## src/rtl/arith_result_serializer.sv

```systemverilog
// Captures flagged arithmetic results into a small FIFO and streams each one out
// as OUT_W-bit beats, most significant beat first, over a valid/ready interface.
module arith_result_serializer #(
  parameter int WIDTH = 16,
  parameter int DEPTH = 4,
  parameter int OUT_W = 8
) (
  input  logic               CLK,
  input  logic               RST,
  input  logic [2*WIDTH-1:0] Arith_OUT,
  input  logic               Arith_Flag,
  output logic [OUT_W-1:0]   Tx_Data,
  output logic               Tx_Valid,
  input  logic               Tx_Ready,
  output logic               Tx_Last,
  output logic               Fifo_Full,
  output logic [7:0]         Drop_Count,
  output logic               Busy
);

  localparam int RW = 2 * WIDTH;
  localparam int NB = RW / OUT_W;
  localparam int AW = (DEPTH > 1) ? $clog2(DEPTH) : 1;
  localparam int CW = AW + 1;
  localparam int BW = (NB > 1) ? $clog2(NB) : 1;

  typedef enum logic {IDLE = 1'b0, SEND = 1'b1} state_t;

  // Handshake: a beat moves on a CLK edge where Tx_Valid and Tx_Ready are both
  // high; while Tx_Valid is high and Tx_Ready low, Tx_Data/Tx_Last are frozen.
  state_t          state, state_next;
  logic [RW-1:0]   mem [DEPTH];
  logic [AW-1:0]   wr_ptr, rd_ptr;
  logic [CW-1:0]   count, count_next;
  logic [BW-1:0]   beat_cnt, beat_next;
  logic [RW-1:0]   shift_reg, shift_next;
  logic            xfer, last_xfer, pop, push;

  always_comb begin
    xfer       = (state == SEND) && Tx_Ready;
    last_xfer  = xfer && (beat_cnt == BW'(NB - 1));
    // Pop decision uses the pre-edge count, so an empty FIFO never bypasses.
    pop        = (count != '0) && ((state == IDLE) || last_xfer);
    push       = Arith_Flag && ((count < CW'(DEPTH)) || pop);
    count_next = count + CW'(push) - CW'(pop);

    state_next = state;
    if (state == IDLE) begin
      if (pop) state_next = SEND;
    end else if (last_xfer && !pop) begin
      state_next = IDLE;
    end

    beat_next  = beat_cnt;
    shift_next = shift_reg;
    if (pop) begin
      beat_next  = '0;
      shift_next = mem[rd_ptr];
    end else if (xfer) begin
      beat_next  = beat_cnt + BW'(1);
      shift_next = shift_reg << OUT_W;
    end
  end

  always_ff @(posedge CLK) begin
    if (push) mem[wr_ptr] <= Arith_OUT;
  end

  always_ff @(posedge CLK or posedge RST) begin
    if (RST) begin
      state      <= IDLE;
      wr_ptr     <= '0;
      rd_ptr     <= '0;
      count      <= '0;
      beat_cnt   <= '0;
      shift_reg  <= '0;
      Tx_Valid   <= 1'b0;
      Tx_Last    <= 1'b0;
      Fifo_Full  <= 1'b0;
      Drop_Count <= '0;
      Busy       <= 1'b0;
    end else begin
      if (push) wr_ptr <= wr_ptr + AW'(1);
      if (pop)  rd_ptr <= rd_ptr + AW'(1);
      count     <= count_next;
      state     <= state_next;
      beat_cnt  <= beat_next;
      shift_reg <= shift_next;
      Tx_Valid  <= (state_next == SEND);
      Tx_Last   <= (state_next == SEND) && (beat_next == BW'(NB - 1));
      Fifo_Full <= (count_next == CW'(DEPTH));
      Busy      <= (count_next != '0) || (state_next == SEND);
      if (Arith_Flag && !push && (Drop_Count != 8'hFF))
        Drop_Count <= Drop_Count + 8'd1;
    end
  end

  assign Tx_Data = shift_reg[RW-1 -: OUT_W];

endmodule

```

## config.mk

```make
export PLATFORM = asap7
export DESIGN_NAME = arith_result_serializer
export DESIGN_NICKNAME = d
export VERILOG_FILES = /design/src/rtl/arith_result_serializer.sv
export SDC_FILE = /design/constraint.sdc
export NUM_CORES = 1
export LEC_CHECK = 0
export ABC_AREA = 0
export BUFFER_PORTS_ARGS = -buffer_cell BUFx2_ASAP7_75t_R
export CAP_MARGIN = 30
export CORE_ASPECT_RATIO = 1.4
export CORE_UTILIZATION = 60
export CORNER = BC
export DETAILED_ROUTE_END_ITERATION = 10
export GPL_TIMING_DRIVEN = 0
export HOLD_SLACK_MARGIN = 15.0
export PLACE_DENSITY_LB_ADDON = 0.12
export SYNTH_ARGS = -nofsm -noshare
export SYNTH_HDL_FRONTEND = slang
export SYNTH_SLANG_ARGS = --single-unit
```

## constraint.sdc

```tcl
# times in ps, capacitances in fF
create_clock -name CLK -period 750 [get_ports CLK]
set_clock_uncertainty 15 [all_clocks]
set_input_delay 37.5 -clock CLK [delete_from_list [all_inputs] [get_ports CLK]]
set_output_delay 37.5 -clock CLK [all_outputs]
set_load 5 [all_outputs]
```

# After elaboration in Yosys (flattened, before gate mapping)
# Memories as Yosys holds them, arrays and structs flattened.
# Index checks and enable logic that the tools add are counted.
# word_totals
ff_bits	53
mem_bits_rw	128
input_bits	36
out_inout_bits	20
word_cells	48
memories	1
# classes
addsub	6
n_lt_le_gt_ge	1
n_eq_ne	4
n_mux	9
bitwise	1
n_reduce_logical	16
# mem_list
name	depth	word_bits	rd	rd_ports_with_merged_regs	wr	line	text
mem	4	32	1	0	1	32	logic [RW-1:0] mem [DEPTH];
# op_table
op	n
32-bit two-way mux	2
8-bit by 1-bit adder with 8-bit output, second input constant	1
1-bit logical AND	8
8-bit inequality test, second input constant	1
2-bit by 1-bit adder with 2-bit output, second input constant	3
3-bit nonzero test	2
1-bit two-way mux	5
2-bit equality test, second input constant	2
2-bit two-way mux	2
3-bit by 1-bit adder with 3-bit output	1
3-bit equality test, second input constant	1
1-bit logical OR	3
3-bit < comparator, second input constant	1
3-bit by 1-bit subtractor with 3-bit output	1
1-bit logical NOT	2
2-bit nonzero test	1
1-bit NOT	1

# Longest topological paths before layout
# Gate-level depths: netlist of run 1.
# logic_depth
word_depth	10
ltp_mapped	10
ltp_nobuf	9

# Worst setup path after synthesis of run 1
# OpenSTA, ideal clock, no wires.
# synth_timing
path_type	reg-to-reg
startpoint	register state
endpoint	register Fifo_Full
setup_ps	14.8
arrival_ps	226.5
t_required_ps	720.2
setup_slack_ps	493.7
stages_incl_launch_ff	11
path_buffers	2
synth_period_minus_slack_ps	256.3
path_cell_list	DFFASRHQNx1 > BUFx6f > INVx4 > OA31x2 > NOR2x2 > BUFx2 > AND2x2 > FAx1 > INVx1 > NAND2x1 > NOR2x1
# synth_between
elab_chain_cells	9
word_cells_on_any_way	10
cone_classes	add/sub: 2; eq/ne: 1; bitwise: 1; reduce/logical: 6
# synth_rtl
element	line	text
start, declared	31	state_t state, state_next;
start signal, assigned	86	state <= state_next;
1-bit logical AND	40	xfer = (state == SEND) && Tx_Ready;
1-bit logical AND	41	last_xfer = xfer && (beat_cnt == BW'(NB - 1));
1-bit logical OR (*)	43	pop = (count != '0) && ((state == IDLE) || last_xfer);
1-bit logical AND (*)	43	
1-bit logical OR	44	push = Arith_Flag && ((count < CW'(DEPTH)) || pop);
1-bit logical AND	44	
3-bit by 1-bit adder with 3-bit output	45	count_next = count + CW'(push) - CW'(pop);
3-bit by 1-bit subtractor with 3-bit output (*)	45	
net count_next[1]	34	logic [CW-1:0] count, count_next;
3-bit equality test (*)	91	Fifo_Full <= (count_next == CW'(DEPTH));
end signal, assigned	91	
end, declared	16	output logic Fifo_Full,
# Mark *: on every way through the listed nets, which the timed path passes. The rest lies on a longest branch.
# A chain may end at the register's enable or synchronous reset.

# Worst setup path after layout of run 1
# Same ends and word-level chain as after synthesis.

==> reports/qor.txt, run 1 <==
Outcome = completed
Final worst slack = 461 ps
Die ar. = 265 sq um
Antenna-violating nets left = 0
Post-Syn Instances = 894
Total gr overflow = 0
Largest net degree at the start of global routing = 22
Reg2Reg Setup Slack = 461 ps
Die Span Y = 18.9 um
Hold slack = 19.3 ps
Critical Path End = Fifo_Full
CTS Buf Count = 17
Critical Path AT = 328 ps
Routed Wire Length = 2590 um
WL M2 = 883 um
Worst-Skew Late Latency = 66 ps
Max reg flops = 128
CP endpoint kind = flop
VDD IR max = 5.10 mV
Worst-path cell chain = BUFx6f > INVx4 > OA31x2 > NOR2x2 > BUFx2 > AND2x2 > FAx1 > INVx1 > NAND2x1 > NOR2x1
Rows = 62
Fin cells = 1332
Ports = 56
CTS clk-pin slew, worst paths = 13 ps
Setup TNS Final = 0 ps
Leakage = 87.3 nW
Post-synthesis sequential area ratio = 47.0%
Synthesized area = 122 sq um
RR Startpoint = state
Vias in the first global route = 8111
WL per Instance = 1.94 um
Core ar. = 201 sq um
# fillers = 1043
Fraction of registers with async set/reset = 29.3%
Nets = 1232
Die Wd = 14.1 um
Reg2Reg Depth = 10
Avg Cell Area, Syn = 0.137 sq um
Vias = 8906
Placer Congestion = 0.587
CP Launch Type = flop
Overall Global Routing Usage = 12.0%
DP HPWL = 1720 um
Crit Path Category = reg -> reg
Netlist cell types = 31
Minimum clock period = 289 ps
CTS sink cnt = 181
Place WS = 464 ps
RR Endpoint = Fifo_Full
H-tree levels = 4
Post-synth top area share = 30.6%
M3 WL = 1440 um
Vias per cell = 6.69
Postcts setup bufs = 0
Post-synth top flop = DFFHQNx1
CTS Root Cell = BUFx4
Placed Cells = 1128
Yosys warnings = 1
Most common cell in the synthesized netlist = DFFHQNx1
Required time of the critical path = 789 ps
Hold-fix buffers, CTS = 171
Post-route cell area = 151 sq um
Final Power = 2.14 mW
Hold Crit Class = in -> async
PD cells = 14100 nW/um^2
Max stage delay cell, worst path = FAx1
Final Hold Viols = 0
Top cells by count, synth = DFFHQNx1 (128), AO21x1 (122), NAND2x1 (103)
CP max FO = 10
WL M4 = 189 um
Util after Layout = 75.5%
Final Max Tran Viols = 0
Synth area leader = DFFHQNx1
Yosys reg bits = 181
RSZ-0062 raised after global routing = false
CTS tree = done
Max clock buf depth = 2
Antenna diodes = 0
Area after DPL = 133 sq um
Setup-failing EPs final = 0
Max incr delay on CP = 48 ps
DRC Markers = 0
Area grow syn2layout = 24.0%
Share of cells above drive strength 1 = 43.1%
Slew @ Worst Pin = 54.6 ps
Post_cts resized = 0
Period utilization = 38.5%
Drt pass-1 iters = 4
Port bufs = 55
First-pass GRT wire length = 4030 um
Max-cap violations = 0
Synth area leaders = DFFHQNx1 (31%), DFFASRHQNx1 (16%), AO21x1 (8.7%)
Worst setup startpoint = state
Max_slew headroom = 82.9%
Initial Util = 60.9%
Fmax = 3460 MHz
Initial DRC count = 158
## worst max-delay path, delay by kind of cell (launching register included)
family | cells | cell delay (ps)
AOI/OAI and AO/OA | 1 | 35
adders and majority gates | 1 | 48
buffers and inverters | 4 | 69
DFF | 1 | 43
and+or+nand+nor | 4 | 58
## placed cells by master (no fill, tap or decap), types with 34 or more instances in the layout
cell type    instances
OA211x2             58
AO21x1             122
NAND2x1            103
NOR2x1              68
BUFx2              276
INVx1               96
AND2x2              34
DFFHQNx1           128
TIEHIx1             53
DFFASRHQNx1         53
OA21x2              74
## cell type report
cell class / count / area [sq um] / share of cell area [%]
Buffer: 72 / 6.59 / 4.35
Clock inverter: 7 / 0.612 / 0.404
Sequential cell: 181 / 57.4 / 37.9
Tie cell: 53 / 2.32 / 1.53
Clock buffer: 25 / 5.66 / 3.73
Multi-Input combinational cell: 543 / 53.8 / 35.5
Tap cell: 124 / 3.62 / 2.39
Timing Repair Buffer: 230 / 17.2 / 11.3
Inverter: 97 / 4.29 / 2.83
## where the power goes
part | internal [mW] | switching (mW)
sequential | 0.658 | 0.134
combinational | 0.537 | 0.448
clock | 0.220 | 0.144
## per-layer routing
metal | vias up | GRT usage [%] | share of wire [%]
M6 | 0 | 0 | 0
M2 | 4900 | 25.0 | 34
M1 | 3495 | - | -
M4 | 66 | 2.48 | 7.3
M5 | 0 | 2.90 | 2.7
M3 | 445 | 27.4 | 56
M7 | - | 0 | 0
## cells by family (layout without fill, tap and decap cells)
logic type / Yosys count / count (layout) / share of synthesized area (%)
AOI/OAI and AO/OA: 298 / 298 / 25.7
and+or+nand+nor: 235 / 235 / 17.0
DFF: 181 / 181 / 47.0
buffers and inverters: 169 / 431 / 8.90
xor gates and xnor gates: 8 / 8 / 1.05
adders and majority gates: 2 / 2 / 0.275
other: 1 / 53 / 0.0358
## worst min path at each step
stage	cells past startpoint	to
floorplan	1	shift_reg[0]
global placement	1	shift_reg[5]
detailed placement	1	shift_reg[9]
CTS	4	Busy
global route	7	Drop_Count[7]
finish	7	Drop_Count[7]
Power figures use the tool's default switching activity.
==> run 2: changes to the inputs <==
==> constraint.sdc (replaced) <==
# times in ps, capacitances in fF
create_clock -name CLK -period 268 [get_ports CLK]
set_clock_uncertainty 15 [all_clocks]
set_input_delay 13.4 -clock CLK [delete_from_list [all_inputs] [get_ports CLK]]
set_output_delay 13.4 -clock CLK [all_outputs]
set_load 5 [all_outputs]
==> reports/qor.txt, run 2 (synthesis gave the netlist of run 1 again) <==
Final Hold Viols = 0
Most frequent cells in the layout = BUFx2 (351), DFFHQNx1 (128), AO21x1 (122)
Clk pwr share = 16.8%
Core ar. = 201 sq um
Net Sw Power = 2.06 mW
Int Pwr = 4.02 mW
Total gr overflow = 0
Critical Path AT = 295 ps
Combinational power share = 46.9%
Outcome = completed
WL per Instance = 1.92 um
Crit Path Category = reg -> reg
Placer Congestion = 0.587
Die Wd = 14.1 um
CTS tree = done
DRC Markers = 0
Place WS = -17.0 ps
Die ar. = 265 sq um
Final Max Tran Viols = 0
Drt pass-1 iters = 4
CTS clk-pin slew, worst paths = 13 ps
Leakage = 91.3 nW
Vias in the first global route = 8548
Max clock buf depth = 2
Reg2Reg Setup Slack = 11 ps
Die Span Y = 18.9 um
First-pass GRT wire length = 4240 um
Period utilization = 95.8%
DP HPWL = 1720 um
Post-route cell area = 158 sq um
# fillers = 997
Slew @ Worst Pin = 54.8 ps
Routed Wire Length = 2730 um
CP max FO = 6
Reg2Reg Depth = 12
Max_slew headroom = 82.9%
VDD IR max = 14.1 mV
Area after DPL = 133 sq um
Max reg flops = 128
Overall Global Routing Usage = 12.6%
Ports = 56
Hold Crit Class = in -> async
Commonest non-fill, non-tap cell in the layout = BUFx2
Vias per cell = 6.60
Antenna diodes = 0
Area grow syn2layout = 29.1%
Final worst slack = 11.3 ps
Initial Util = 60.9%
RSZ-0062 raised after global routing = false
FF+latch area = 57.4 sq um
PD cells = 38500 nW/um^2
CTS Root Cell = BUFx4
Switching Fraction = 33.9%
Setup-failing EPs final = 0
Fmax = 3900 MHz
Max-cap violations = 0
CP endpoint kind = flop
Worst-Skew Late Latency = 66 ps
Port bufs = 55
Post_cts resized = 0
Nets = 1316
CTS sink cnt = 181
CTS Buf Count = 17
Vias = 9350
Share of cells above drive strength 1 = 46.8%
Rows = 62
Share of power burned in registers = 36.4%
H-tree levels = 4
Required time of the critical path = 307 ps
Multi-input logic area = 53.8 sq um
CP Launch Type = flop
Initial DRC count = 147
Largest net degree at the start of global routing = 22
Minimum clock period = 257 ps
Antenna-violating nets left = 0
run 2: cell count changes in the layout (fill, tap and decap cells not counted), sizes merged:
cell	delta
BUF	+84
run 2: per-stage QoR:
step                      hold WS, ps  util [%]  power (mW)  TNS [ps]  std cells
after floorplan                  1.98         -        4.47         0        946
after global placement           17.7      65.8        4.78     -22.1       1125
after detailed placement         8.19      66.1        4.81     -21.5       1128
after CTS                       -21.4      78.0        6.03         0       1400
after global routing             17.0      78.6        6.23         0       1416
final                            18.0      78.6        6.08         0       1416
run 2: worst max-delay path, stage by stage (launching register included):
cell and delay (ps):
DFFASRHQNx1 43, BUFx6f 18, INVx4 8, OA31x2 26
BUFx3 18, AND3x1 19, INVx1 6, AO21x1 17
FAx1 31, BUFx3 19, INVx1 7, NAND2x1 7
NOR2x1 7
run 2: final timing paths:
| kind | start | end |
|---|---|---|
| worst max-delay path | state | Fifo_Full |
| worst min-delay path | RST | Tx_Last |
| worst min register to register | shift_reg[5] | shift_reg[5] |
| worst max register to register | state | Fifo_Full |
| max in group asynchronous | RST | shift_reg[12] |
| min in group CLK | Arith_OUT[13] | mem[0][13] |
run 2: final cells by class:
class / instances / share of cell area [%]
Tap cell: 124 / 2.29
Multi-Input combinational cell: 543 / 34.1
Tie cell: 53 / 1.47
Sequential cell: 181 / 36.4
Timing Repair Buffer: 315 / 14.9
Clock inverter: 7 / 0.388
Inverter: 97 / 2.72
Buffer: 71 / 4.13
Clock buffer: 25 / 3.59
run 2: power groups by stage:
stage	Combinational [mW]	Clock, mW	Sequential, mW
2_1_floorplan	2.27	0	2.21
6_report	2.85	1.02	2.21
5_1_grt	2.95	1.04	2.24
3_3_place_gp	2.54	0	2.24
4_1_cts	2.80	1.02	2.21
3_5_place_dp	2.57	0	2.24
run 2: metal layers:
| layer | GRT usage [%] | wire [um] |
|---|---|---|
| M4 | 2.45 | 200 |
| M7 | 0 | 0 |
| M3 | 29.5 | 1550 |
| M5 | 2.63 | 58 |
| M2 | 25.9 | 917 |
| M6 | 0 | 0 |
run 2: repair_timing:
| action | CTS | global route |
|---|---|---|
| setup buffers | 4 | 5 |
| hold buffers | 236 | 12 |
| endpoints found under the setup margin | 2 | 1 |
| gates cloned | 0 | 0 |
| hold endpoints to repair | 217 | 15 |
| pin swaps | 1 | 1 |
